`src/rtl/sort_ctrl_pkg.sv`:
```
// Shared types and constants for the sort_ctrl sequencer.
// State encoding, swap counter width and a saturating increment.
package sort_ctrl_pkg;

  localparam logic [1:0] ST_LOAD = 2'd0;
  localparam logic [1:0] ST_SORT = 2'd1;
  localparam logic [1:0] ST_OUT  = 2'd2;

  localparam int SWAP_CNT_W = 8;

  typedef enum logic [1:0] {
    LOAD = ST_LOAD,
    SORT = ST_SORT,
    OUT  = ST_OUT
  } state_t;

  function automatic logic [SWAP_CNT_W-1:0] sat_inc(
    input logic [SWAP_CNT_W-1:0] v
  );
    return (&v) ? v : v + 1'b1;
  endfunction

endpackage

```
`src/rtl/sort_ctrl_if.sv`:
```
// Producer/consumer valid-ready streams of the sort controller.
// master drives words in and accepts sorted words; slave is the sorter.
interface sort_ctrl_if #(
  parameter int W = 4
);

  logic         in_valid;
  logic         in_ready;
  logic [W-1:0] in_data;
  logic         out_valid;
  logic         out_ready;
  logic [W-1:0] out_data;

  modport master (
    output in_valid, in_data, out_ready,
    input  in_ready, out_valid, out_data
  );

  modport slave (
    input  in_valid, in_data, out_ready,
    output in_ready, out_valid, out_data
  );

endinterface

```
`src/rtl/sort_ctrl_mag_cmp.sv`:
```
// Unsigned W-bit magnitude comparator, the one shared compare resource.
// gt is high when a is strictly greater than b.
module mag_cmp #(
  parameter int W = 4
) (
  input  logic [W-1:0] a,
  input  logic [W-1:0] b,
  output logic         gt
);

  assign gt = a > b;

endmodule

```
`src/rtl/sort_ctrl.sv`:
```
// Burst sorter: load N words, bubble sort through one comparator,
// then stream them out smallest first.
module sort_ctrl
  import sort_ctrl_pkg::*;
#(
  parameter int W = 4,
  parameter int N = 4
) (
  input  logic                  clk,
  input  logic                  reset,
  sort_ctrl_if.slave            bus,
  output logic                  busy,
  output logic                  done,
  output logic [SWAP_CNT_W-1:0] swap_cnt
);

  localparam int IW = $clog2(N) + 1;
  localparam int AW = $clog2(N);
  localparam logic [IW-1:0] LAST  = IW'(N - 1);
  localparam logic [IW-1:0] SLAST = IW'(N - 2);

  state_t state, state_n;

  logic [IW-1:0] wr_idx, rd_idx, pass, idx, idx1;
  logic [W-1:0]  mem [N];
  logic [W-1:0]  a, b;
  logic          gt;
  logic          in_xfer, out_xfer;
  logic          load_end, sort_end, out_end;

  assign idx1 = idx + 1'b1;
  assign a    = mem[idx[AW-1:0]];
  assign b    = mem[idx1[AW-1:0]];

  mag_cmp #(.W(W)) u_cmp (
    .a (a),
    .b (b),
    .gt(gt)
  );

  assign bus.in_ready  = (state == LOAD) & ~reset;
  assign bus.out_valid = (state == OUT) & ~reset;
  assign bus.out_data  = mem[rd_idx[AW-1:0]];
  assign busy          = state != LOAD;

  assign in_xfer  = bus.in_valid & bus.in_ready;
  assign out_xfer = bus.out_valid & bus.out_ready;
  assign load_end = in_xfer & (wr_idx == LAST);
  assign sort_end = (state == SORT) & (idx == SLAST) & (pass == SLAST);
  assign out_end  = out_xfer & (rd_idx == LAST);

  always_ff @(posedge clk or posedge reset) begin
    if (reset) state <= LOAD;
    else       state <= state_n;
  end

  always_comb begin
    state_n = state;
    unique case (1'b1)
      (state == LOAD): if (load_end) state_n = SORT;
      (state == SORT): if (sort_end) state_n = OUT;
      (state == OUT):  if (out_end)  state_n = LOAD;
      default:         state_n = LOAD;
    endcase
  end

  always_ff @(posedge clk or posedge reset) begin
    if (reset) begin
      wr_idx   <= '0;
      rd_idx   <= '0;
      pass     <= '0;
      idx      <= '0;
      swap_cnt <= '0;
      done     <= 1'b0;
    end else begin
      done <= out_end;
      if (in_xfer) begin
        wr_idx <= load_end ? '0 : wr_idx + 1'b1;
      end
      if (load_end) begin
        pass     <= '0;
        idx      <= '0;
        swap_cnt <= '0;
      end
      if (state == SORT) begin
        if (gt) swap_cnt <= sat_inc(swap_cnt);
        if (idx == SLAST) begin
          idx  <= '0;
          pass <= sort_end ? '0 : pass + 1'b1;
        end else begin
          idx <= idx1;
        end
      end
      if (sort_end) rd_idx <= '0;
      if (out_xfer) begin
        rd_idx <= out_end ? '0 : rd_idx + 1'b1;
      end
    end
  end

  // Ties are left in place so the sort stays stable.
  always_ff @(posedge clk or posedge reset) begin
    if (reset) begin
      for (int i = 0; i < N; i++) mem[i] <= '0;
    end else if (in_xfer) begin
      mem[wr_idx[AW-1:0]] <= bus.in_data;
    end else if ((state == SORT) && gt) begin
      mem[idx[AW-1:0]]  <= b;
      mem[idx1[AW-1:0]] <= a;
    end
  end

endmodule

```
`src/flat_wrapper.sv`:
```
// flat-port wrapper written by rule: the top's interface ports become plain ports
module sort_ctrl_flat import sort_ctrl_pkg::*;
#(
  parameter int W = 4,
  parameter int N = 4
)
  (clk, reset, busy, done, swap_cnt, bus_in_valid, bus_in_data, bus_out_ready, bus_in_ready, bus_out_valid, bus_out_data);
  sort_ctrl_if #(.W(W)) bus_i ();
  input  logic clk;
  input  logic reset;
  output logic busy;
  output logic done;
  output logic [SWAP_CNT_W-1:0] swap_cnt;
  input wire logic [$bits(bus_i.in_valid)-1:0] bus_in_valid;
  input wire logic [$bits(bus_i.in_data)-1:0] bus_in_data;
  input wire logic [$bits(bus_i.out_ready)-1:0] bus_out_ready;
  output wire logic [$bits(bus_i.in_ready)-1:0] bus_in_ready;
  output wire logic [$bits(bus_i.out_valid)-1:0] bus_out_valid;
  output wire logic [$bits(bus_i.out_data)-1:0] bus_out_data;
  assign bus_i.in_valid = bus_in_valid;
  assign bus_i.in_data = bus_in_data;
  assign bus_i.out_ready = bus_out_ready;
  assign bus_in_ready = bus_i.in_ready;
  assign bus_out_valid = bus_i.out_valid;
  assign bus_out_data = bus_i.out_data;
  sort_ctrl #(.W(W), .N(N)) u_core (.clk(clk), .reset(reset), .bus(bus_i), .busy(busy), .done(done), .swap_cnt(swap_cnt));
endmodule
```
`config.mk`:
```
export PLATFORM = asap7
export DESIGN_NAME = sort_ctrl_flat
export DESIGN_NICKNAME = d
export VERILOG_FILES = /design/src/rtl/sort_ctrl_pkg.sv /design/src/rtl/sort_ctrl_if.sv /design/src/rtl/sort_ctrl_mag_cmp.sv /design/src/rtl/sort_ctrl.sv /design/src/flat_wrapper.sv
export SDC_FILE = /design/constraint.sdc
export NUM_CORES = 1
export LEC_CHECK = 0
export BUFFER_PORTS_ARGS = -buffer_cell BUFx4_ASAP7_75t_R
export CAP_MARGIN = 20
export CORE_MARGIN = 2.5
export CORE_UTILIZATION = 45
export CORNER = BC
export DETAILED_ROUTE_END_ITERATION = 7
export SKIP_LAST_GASP = 1
export SLEW_MARGIN = 0
export SYNTH_ARGS = -nofsm -noshare
export SYNTH_HDL_FRONTEND = slang
export SYNTH_SLANG_ARGS = --single-unit
```
`constraint.sdc`:
```
# times in ps, capacitances in fF
create_clock -name clk -period 362 [get_ports clk]
set_input_delay 72.4 -clock clk [delete_from_list [all_inputs] [get_ports clk]]
set_output_delay 72.4 -clock clk [all_outputs]
set_load 0.5 [all_outputs]
```
Word level (Yosys, flattened, before mapping)
Index checks and enable logic that the tools add are counted.

Order comparisons: 8. $add $sub $neg: 5. Reductions and logical operators: 11. Bitwise logic cells: 13. Equal/unequal tests: 10. Multiplexer cells: 39.

Operators by type and width (count): $bwmux W16 (3); $mux W4 (9); $mux W3 (11); $mux W16 (2); $mux W8 (4); $bmux W4 S2 (3); $demux W4 S2 (3); $add A3 B1 Y3 const B (4); $eq A3 B2 Y1 const B (4); $ge A3 B3 Y1 const B (4); $not A2 Y3 (4); $lt A3 B1 Y1 const B (3); $add A8 B1 Y8 const B (1); $and A1 B1 Y1 (8); $reduce_and A8 Y1 (1); $reduce_bool A2 Y1 (4); $mux W2 (3); $ne A2 B1 Y1 const B (3); $pmux W2 S3 (1); $gt A4 B4 Y1 (1); $logic_and A1 B1 Y1 (4); $ne A3 B3 Y1 const B (1); $reduce_and A3 Y1 (1); $eq A2 B1 Y1 const B (1); 3 further kinds (3).

Output and inout port bits: 16. Bits in registers: 39. Bits of input ports: 8. Logic and storage cells: 97.

Depth between registers and ports, before layout
Gate-level depths: netlist (run 1).

Word-level depth: 9. Gate-level depth with buffers: 10. Depth with buffers taken out: 7.

Modules after synthesis
From an unflattened synthesis (run 1), not the netlist that was laid out.

Cell total of the unflattened synthesis: 327. Area total of the unflattened synthesis: 40.941 µm².

Modules (own cells, without submodules): sort_ctrl (area each 40.095 µm², instances 1, seq. area each 14.784 µm², cells each 318); mag_cmp (area each 0.846 µm², instances 1, seq. area each 0.000 µm², cells each 9).

Worst setup path after synthesis (run 1)
No wires, ideal clock.

Kind: input to output. Start: in reset. End: out bus_out_valid. Required time: 289.6 ps. Data arrival time: 189.7 ps. Path buffers: 0. Path slack: 99.9 ps. Cell stages on the path: 2. Path through: INVx1 > AND3x1.

Longest elaborated chain between the ends: 2.

Ends and longest elaborated chain: from (decl) (line flat_wrapper.sv:10) `input logic reset;`; $not A1 Y1 (line sort_ctrl.sv:42) `assign bus.out_valid = (state == OUT) & ~reset;`; $and A1 B1 Y1 (line sort_ctrl.sv:42); to (decl) (line flat_wrapper.sv:18) `output wire logic [$bits(bus_i.out_valid)-1:0] bus_out_valid;`.

Every way passes these cells.

Final worst setup path (run 1)
Start: reg u_core.rd_idx[1]. End: out bus_out_data[3].

Longest elaborated chain between the ends: 4.

Ends and longest elaborated chain: from (decl) (line sort_ctrl.sv:24) `logic [IW-1:0] wr_idx, rd_idx, pass, idx, idx1;`; from (signal assigned) (line sort_ctrl.sv:96) `rd_idx <= out_end ? '0 : rd_idx + 1'b1;`; $not A2 Y3 (implied by the code) (line sort_ctrl.sv:43) `assign bus.out_data = mem[rd_idx[AW-1:0]];`; $bmux W4 S2 (line sort_ctrl.sv:43); $mux W4 (implied by the code) (2 in a row) (line sort_ctrl.sv:43); to (decl) (line flat_wrapper.sv:19) `output wire logic [$bits(bus_i.out_data)-1:0] bus_out_data;`.

Every way passes these cells. The select of a mux whose other input is x is not followed.

==> results.sh, run 1 <==
export IMPL_outcome="complete, no violations"
export IMPL_rsz0062_at_grt="no"
export IMPL_final_fill_count=536
export IMPL_wl_per_cell_um=2.19
export IMPL_leakage_nw=25.7
export IMPL_path_clk_slew_ps=27
export IMPL_tritoncts="done"
export IMPL_r2r_cells=8
export IMPL_synthCells=346
export IMPL_min_to="u_core.rd_idx[2]"
export IMPL_tns_ps=0
export IMPL_vias=3439
export IMPL_insertion_delay_ps=40
export IMPL_die_h_um=14.9
export IMPL_cts_setup_buffers=0
export IMPL_worstPathCellList="OA211x2, AO21x1, BUFx4"
export IMPL_track_usage_pct=5.42
export IMPL_seq_power_share_pct=33.5
export IMPL_reg2reg_slack_ps=83
export IMPL_via_per_inst=7.33
export IMPL_cts_htree_levels=2
export IMPL_slew_viol_final=0
export IMPL_min_period_ps=280
export IMPL_clock_sinks=39
export IMPL_power_w=0.000920
export IMPL_setup_viol=0
export IMPL_cts_made_buffers=5
export IMPL_crit_arrival_ps=208
export IMPL_crit_path_top_delay_cell="DFFASRHQNx1"
export IMPL_skew_ps=4.12
export IMPL_synth_yosys_seq_area_share_pct=33.2
export IMPL_rows=36
export IMPL_cap_viol_max_count=0
export IMPL_post_route_drc_count=0
export IMPL_drt_initial_drc_count=101
export IMPL_rr_endpoint="u_core.mem[10]"
export IMPL_areaGrowthSynthToFinish_pct=10.9
export IMPL_ir_drop_uv=5270
export IMPL_synth_flop_cell="DFFASRHQNx1"
export IMPL_antenna_cells=0
export IMPL_drive_above_1_share_pct=23.9
export IMPL_critPathBufInv=1
export IMPL_ys_ff_latch=39
export IMPL_p_sw_w=0.000410
export IMPL_critPathRequiredTime_ps=290
export IMPL_min_from="u_core.rd_idx[2]"
export IMPL_die_area_um2=223
export IMPL_finalNetCount=404
export IMPL_power_density_mw_per_mm2=18700
export IMPL_first_global_vias=3021
export IMPL_io_buffers=23
export IMPL_place_congestion=0.599
export IMPL_ctsResizeCount=0
export IMPL_post_route_period_util_pct=77.5
export IMPL_drt_total_wl_um=1030
export IMPL_crit_family="flip-flops"
export IMPL_crit_path_max_fanout=19
export IMPL_min_path_cells=1
export IMPL_final_cell_mix="43 x AO21x1, 42 x INVx1, 39 x DFFASRHQNx1, 39 x TIEHIx1, 26 x AND3x1"
export IMPL_hpwlAfterDp_um=757
export IMPL_hold_path_class="reg -> reg"
export IMPL_die_x_um=14.9
export IMPL_grt_max_degree=40
export IMPL_critPathCaptureType="primary output"
export IMPL_ant_nets=0
export IMPL_tightest_slew_ps=115
export IMPL_clock_fmax_mhz=3570
export IMPL_drt_pass1_iter_count=4
export IMPL_path_class="reg -> out"
export IMPL_clockPowerShare_pct=10.8
export IMPL_synth_cell_types=38
export IMPL_layout_commonest_cell="AO21x1"
export IMPL_yosys_warnings=1
export IMPL_critPathMaxStageDelay_ps=90
export IMPL_start_kind="flop"
export IMPL_grt_pass1_wl_um=1610
export IMPL_syn_cell_area_um2=44.5
export IMPL_globalRouteOverflowTotal=0
export IMPL_synth_top_cell_by_area="DFFASRHQNx1"
export IMPL_syn_avg_cell_area_um2=0.129
export IMPL_p_comb_share_pct=55.8
export IMPL_pin_count=24
export IMPL_clockBufferDepth=2
export IMPL_synth_top_area_share_pct=33.2
export IMPL_p_int_w=0.000511
export IMPL_start_util_pct=46.3
export IMPL_r2r_start="u_core.idx[1]"
export IMPL_hold_buffers=0
export IMPL_core_um2=96.1
export IMPL_cts_root_buffer="BUFx2"
export IMPL_p_sw_share_pct=44.5
export IMPL_max_slew_margin_pct=64.1
export IMPL_finalHoldViolCount=0
export IMPL_netlist_top_cells_area="DFFASRHQNx1 33%, AO21x1 8.5%, AND3x1 5.1%, AO32x1 4.5%, NAND2x1 4.3%"
export IMPL_async_flop_share_pct=100
## flip-flops by register name, summed over array words and instances (netlist names)
register / count
u_core.wr_idx: 3
u_core.idx: 3
u_core.mem: 16
u_core.pass: 3
u_core.done: 1
u_core.rd_idx: 3
u_core.state: 2
u_core.swap_cnt: 8
## area by class of cell
type / instances / area, um2 / area share [%]
Sequential cell: 39 / 14.8 / 30.0
Multi-Input combinational cell: 242 / 25.4 / 51.6
Timing Repair Buffer: 27 / 2.70 / 5.47
Inverter: 42 / 1.84 / 3.73
Tap cell: 72 / 2.10 / 4.26
Tie cell: 39 / 1.71 / 3.46
Clock buffer: 8 / 0.744 / 1.51
## power groups by stage
stage | sequential (W) | clock (W) | combinational, W
finish | 0.000308 | 0.0000989 | 0.000513
global route | 0.000313 | 0.000105 | 0.000537
CTS | 0.000307 | 0.0000996 | 0.000514
detailed placement | 0.000312 | 0 | 0.000512
global placement | 0.000312 | 0 | 0.000511
floorplan | 0.000274 | 0 | 0.000489
## how the worst max path moves through the flow
| stage | startpoint | endpoint | slack [ps] | depth (start not counted) |
|---|---|---|---|---|
| 3_3_place_gp | reset | u_core.swap_cnt[1] | 76 | 7 |
| 3_5_place_dp | reset | u_core.swap_cnt[1] | 73 | 7 |
| 2_1_floorplan | reset | bus_out_valid | 100 | 2 |
| 6_report | u_core.rd_idx[1] | bus_out_data[3] | 82 | 3 |
| 5_1_grt | u_core.idx[1] | u_core.mem[9] | 71 | 8 |
| 4_1_cts | u_core.rd_idx[1] | bus_out_data[3] | 81 | 3 |
## stage by stage
stage	worst slack, ps	hold slack (ps)	instances	area, um2	utilization, %
after global placement	76.5	36.7	461	48.6	50.6
after CTS	80.8	37.3	469	49.3	51.3
after floorplan	99.9	35.3	384	46.1	-
after detailed placement	72.8	37.5	461	48.6	50.6
final	81.6	37.2	469	49.3	51.3
after global routing	70.9	38.8	469	49.3	51.3
## Yosys cell counts (all sizes together), types with 2 or more instances
cell and count:
AND2 11, AND3 26, BUF 22, AND4 13
INV 42, OA211 13, AO22 3, OA21 15
OR2 2, AO221 5, DFFASRHQN 39, NOR2 20
AOI21 7, NAND2 24, OR4 6, AOI221 2
AO211 5, AO222 3, AO32 17, OR3 13
OAI21 5, AO21 44, XNOR2 2
## cell families after synthesis
logic type	Yosys count	synth area share (%)
flip-flops	39	33.2
buffers and inverters	64	9.44
AND/OR/NAND/NOR	116	24.1
XOR/XNOR	3	1.08
adder cells (fa/ha/maj)	1	0.295
other	1	0.0984
AO/OA/AOI/OAI	122	31.7
## metal layers
layer	global-route usage (%)	vias up	wire length, um
M4	1.34	23	76
M7	0	-	0
M5	1.13	0	22
M3	11.4	169	542
M2	12.1	1932	384
M6	0	0	0
M1	-	1315	-
Power figures use the tool's default switching activity.
==> run 2: changes to the inputs <==
Clock period 362 ps to 270 ps, I/O delays scaled along.
==> results.sh, run 2 (same netlist as run 1, synthesis figures left out) <==
export IMPL_outcome="complete, no violations"
export IMPL_drt_pass1_iter_count=4
export IMPL_ant_nets=0
export IMPL_start_kind="flop"
export IMPL_cts_root_buffer="BUFx2"
export IMPL_hpwlAfterDp_um=801
export IMPL_layout_commonest_cell="AO21x1"
export IMPL_setup_viol=0
export IMPL_core_um2=96.1
export IMPL_rows=36
export IMPL_wl_per_cell_um=2.18
export IMPL_cts_htree_levels=2
export IMPL_drt_initial_drc_count=171
export IMPL_p_comb_share_pct=58.3
export IMPL_drt_total_wl_um=1050
export IMPL_fin_ws_ps=8.01
export IMPL_min_period_ps=262
export IMPL_ctsResizeCount=0
export IMPL_clockBufferDepth=2
export IMPL_p_sw_share_pct=44.6
export IMPL_globalRouteOverflowTotal=0
export IMPL_max_slew_margin_pct=67.8
export IMPL_first_global_vias=3186
export IMPL_leakage_nw=27.3
export IMPL_place_congestion=0.591
export IMPL_hold_buffers=0
export IMPL_post_route_period_util_pct=97.0
export IMPL_antenna_cells=0
export IMPL_reg2reg_slack_ps=8
export IMPL_power_density_mw_per_mm2=25100
export IMPL_cts_made_buffers=5
export IMPL_skew_ps=3.97
export IMPL_crit_arrival_ps=300
export IMPL_p_int_w=0.000705
export IMPL_final_cell_mix="43 x AO21x1, 42 x INVx1, 39 x DFFASRHQNx1, 39 x TIEHIx1, 26 x AND3x1"
export IMPL_rsz0062_at_grt="no"
export IMPL_grt_pass1_wl_um=1640
export IMPL_ir_drop_uv=6490
export IMPL_vias=3612
export IMPL_path_clk_slew_ps=31
export IMPL_drive_above_1_share_pct=26.5
export IMPL_track_usage_pct=5.53
export IMPL_hold_path_class="in -> reg"
export IMPL_seq_power_share_pct=30.8
export IMPL_slew_viol_final=0
export IMPL_path_class="reg -> reg"
export IMPL_tns_ps=0
export IMPL_start_util_pct=46.3
export IMPL_largest_reg_flops=16
export IMPL_clock_fmax_mhz=3820
export IMPL_finalNetCount=418
export IMPL_regMostFlops="u_core.mem"
export IMPL_crit_path_max_fanout=19
export IMPL_critPathCaptureType="flop"
export IMPL_pre_cts_slack_ps=16.9
export IMPL_clockPowerShare_pct=10.8
export IMPL_final_fill_count=530
export IMPL_io_buffers=23
export IMPL_cts_setup_buffers=0
export IMPL_finalHoldViolCount=0
export IMPL_finalInstanceArea_um2=50.6
export IMPL_cap_viol_max_count=0
export IMPL_areaGrowthSynthToFinish_pct=13.8
export IMPL_placed_cell_area_um2=49.8
export IMPL_clock_sinks=39
export IMPL_via_per_inst=7.48
export IMPL_p_sw_w=0.000566
export IMPL_critPathRequiredTime_ps=308
export IMPL_grt_max_degree=40
export IMPL_tritoncts="done"
export IMPL_die_h_um=14.9
export IMPL_die_area_um2=223
export IMPL_post_route_drc_count=0
export IMPL_insertion_delay_ps=41
export IMPL_top_regs="u_core.mem x16, u_core.swap_cnt x8"
export IMPL_pin_count=24
export IMPL_die_x_um=14.9
export IMPL_tightest_slew_ps=103
run 2: cell count changes in the layout (fill, tap and decap cells not counted), sizes merged:
cell,before,now
BUF,35,47
INV,42,44
run 2: layer usage:
metal,track usage (%),vias up,wire (um)
M7,0,-,0
M6,0,0,0
M5,1.61,0,39
M4,1.50,33,85
M3,11.5,214,543
M2,12.0,2022,385
M1,-,1343,-
run 2: worst paths after layout:
| kind | cells past startpoint | start | endpoint |
|---|---|---|---|
| worst max-delay path | 7 | u_core.idx[0] | u_core.mem[11] |
| worst min-delay path | 3 | bus_in_data[3] | u_core.mem[7] |
| worst max register to register | 7 | u_core.idx[0] | u_core.mem[11] |
| worst min register to register | 1 | u_core.rd_idx[2] | u_core.rd_idx[2] |
| max in group asynchronous | 3 | reset | u_core.wr_idx[1] |
| min in group asynchronous | 3 | reset | u_core.done |
run 2: per-stage QoR:
stage	power [W]	cells	hold WS (ps)	utilization [%]
finish	0.00127	483	34.1	52.7
global route	0.00132	483	31.9	52.7
CTS	0.00127	483	33.3	52.7
detailed placement	0.00114	475	37.6	51.9
global placement	0.00114	475	36.4	51.9
floorplan	0.00102	384	35.3	-
run 2: cell type report:
type / count / area, um2 / share of cell area (%)
multi-input combinational: 242 / 25.4 / 50.3
inverter: 42 / 1.84 / 3.63
sequential: 39 / 14.8 / 29.2
tap: 72 / 2.10 / 4.15
timing repair buffer: 41 / 3.98 / 7.86
tie: 39 / 1.71 / 3.37
clock inverter: 2 / 0.175 / 0.346
clock buffer: 6 / 0.598 / 1.18
run 2: power groups by stage:
| stage | combinational, W | sequential, W | clock [W] |
|---|---|---|---|
| 2_1_floorplan | 0.000656 | 0.000367 | 0 |
| 3_3_place_gp | 0.000738 | 0.000398 | 0 |
| 3_5_place_dp | 0.000739 | 0.000397 | 0 |
| 4_1_cts | 0.000742 | 0.000392 | 0.000140 |
| 5_1_grt | 0.000776 | 0.000398 | 0.000147 |
| 6_report | 0.000741 | 0.000392 | 0.000138 |
run 2: worst max-delay path, stage by stage, from the launching register on:
cell	delay, ps
DFFASRHQNx1	59
INVx1	21
BUFx3	27
AO21x1	21
MAJx2	22
AO22x2	40
AND2x4	30
AO222x2	31
==> run 3: changes to the inputs <==
Settings changed: CELL_PAD_IN_SITES_DETAIL_PLACEMENT set to 1, CELL_PAD_IN_SITES_GLOBAL_PLACEMENT set to 1, PLACE_DENSITY_LB_ADDON set to 0.1.
==> results.sh, run 3 (same netlist as run 1, synthesis figures left out) <==
export IMPL_core_um2=96.1
export IMPL_top_regs="u_core.mem x16, u_core.swap_cnt x8"
export IMPL_min_period_ps=260
export IMPL_areaGrowthSynthToFinish_pct=14.8
export IMPL_rows=36
export IMPL_reg2reg_slack_ps=10
export IMPL_outcome="complete, no violations"
export IMPL_largest_reg_flops=16
export IMPL_p_sw_share_pct=44.2
export IMPL_crit_arrival_ps=288
export IMPL_drt_total_wl_um=1110
export IMPL_critPathLaunch="u_core.idx[0]"
export IMPL_p_sw_w=0.000583
export IMPL_critPathCaptureType="flop"
export IMPL_r2r_cells=9
export IMPL_die_h_um=14.9
export IMPL_r2r_start="u_core.idx[0]"
export IMPL_layout_commonest_cell="AO21x1"
export IMPL_start_kind="flop"
export IMPL_ir_drop_uv=6310
export IMPL_rsz0062_at_grt="no"
export IMPL_clock_fmax_mhz=3840
export IMPL_vias=3608
export IMPL_hpwlAfterDp_um=856
export IMPL_tns_ps=0
export IMPL_path_clk_slew_ps=31
export IMPL_min_from="bus_in_data[3]"
export IMPL_die_x_um=14.9
export IMPL_finalInstanceArea_um2=51.0
export IMPL_hold_path_class="in -> reg"
export IMPL_start_util_pct=46.3
export IMPL_globalRouteOverflowTotal=0
export IMPL_cap_viol_max_count=0
export IMPL_tightest_slew_ps=105
export IMPL_grt_use_m2_pct=14.4
export IMPL_setup_viol=0
export IMPL_grt_busiest_layer="M2"
export IMPL_power_density_mw_per_mm2=25900
export IMPL_ctsResizeCount=0
export IMPL_insertion_delay_ps=42
export IMPL_clockBufferDepth=2
export IMPL_cts_htree_levels=2
export IMPL_place_congestion=0.586
export IMPL_drt_initial_drc_count=147
export IMPL_rr_endpoint="u_core.mem[5]"
export IMPL_min_path_cells=3
export IMPL_io_buffers=23
export IMPL_via_per_inst=7.41
export IMPL_die_area_um2=223
export IMPL_crit_path_max_fanout=28
export IMPL_leakage_nw=27.6
export IMPL_p_comb_share_pct=59.7
export IMPL_first_global_vias=3225
export IMPL_cts_root_buffer="BUFx2"
export IMPL_seq_power_share_pct=29.9
export IMPL_gr_usage_m3_pct=11.3
export IMPL_skew_ps=4.58
export IMPL_final_cell_mix="43 x AO21x1, 42 x INVx1, 39 x DFFASRHQNx1, 39 x TIEHIx1, 26 x AND3x1"
export IMPL_path_class="reg -> reg"
export IMPL_m4_usage_pct=1.74
export IMPL_post_route_period_util_pct=96.5
export IMPL_pin_count=24
export IMPL_post_route_drc_count=0
export IMPL_min_to="u_core.mem[7]"
export IMPL_track_usage_pct=5.95
export IMPL_finalNetCount=422
export IMPL_drt_pass1_iter_count=3
export IMPL_wl_per_cell_um=2.28
export IMPL_grt_max_degree=40
export IMPL_drive_above_1_share_pct=27.2
export IMPL_clock_sinks=39
export IMPL_ant_nets=0
export IMPL_critPathRequiredTime_ps=298
export IMPL_antenna_cells=0
export IMPL_finalHoldViolCount=0
export IMPL_clockPowerShare_pct=10.5
export IMPL_placed_cell_area_um2=49.9
export IMPL_regMostFlops="u_core.mem"
export IMPL_cts_made_buffers=5
export IMPL_p_int_w=0.000737
export IMPL_slew_viol_final=0
export IMPL_grt_pass1_wl_um=1740
export IMPL_max_slew_margin_pct=67.3
export IMPL_tritoncts="done"
[run 3: changes by cell type in the layout (fill, tap and decap cells not counted)]
cell    before  now
BUFx3       17   20
INVx3        0    1
INVx5        0    1
BUFx6f       1    2
INVx4        2    0
[run 3: power groups by stage]
stage	clock network [W]	registers, W	logic, W
floorplan	0	0.000367	0.000656
global placement	0	0.000399	0.000744
detailed placement	0	0.000399	0.000749
CTS	0.000141	0.000393	0.000752
global route	0.000148	0.000401	0.000825
finish	0.000138	0.000394	0.000788
[run 3: critical path, cell delays in order (launching register included)]
cell and delay (ps):
DFFASRHQNx1 47, BUFx3 34, OA211x2 40, AO21x1 17
MAJx2 22, AO22x2 21, BUFx6f 17, BUFx3 17
AO211x2 17, OAI21x1 6
[run 3: timing repair]
item | 4_1_cts | 5_1_grt
setup buffers | 0 | 3
hold buffers | 0 | 0
setup endpoints to repair | 0 | 9
[run 3: stage by stage]
step	std cells	setup slack (ps)	util (%)	hold WS (ps)	total power, W
6_report	487	9.54	53.1	35.1	0.00132
5_1_grt	487	2.02	53.1	33.1	0.00137
4_1_cts	484	1.01	52.8	34.0	0.00129
3_5_place_dp	476	5.58	52.0	37.3	0.00115
3_3_place_gp	476	8.83	52.0	36.4	0.00114
2_1_floorplan	384	28.1	-	35.3	0.00102
[run 3: cell type report]
type                    count  area [um2]
clock inverters             2       0.175
flip-flops and latches     39        14.8
tie cells                  39        1.71
repair buffers             45        4.39
inverters                  42        1.84
clock buffers               6       0.598
well taps                  72        2.10
multi-input cells         242        25.4
fillers                   707        45.0
[run 3: worst max-delay path by stage]
| stage | endpoint | cells past startpoint |
|---|---|---|
| 2_1_floorplan | u_core.mem[12] | 10 |
| 3_3_place_gp | u_core.mem[9] | 7 |
| 3_5_place_dp | u_core.mem[10] | 7 |
| 4_1_cts | u_core.mem[9] | 7 |
| 5_1_grt | u_core.mem[5] | 9 |
| 6_report | u_core.mem[5] | 9 |
[run 3: metal layers]
metal	vias to the layer above	wire length [um]
M1	1351	-
M2	2043	445
M4	18	108
M6	0	0
M3	196	532
M5	0	24
M7	-	0
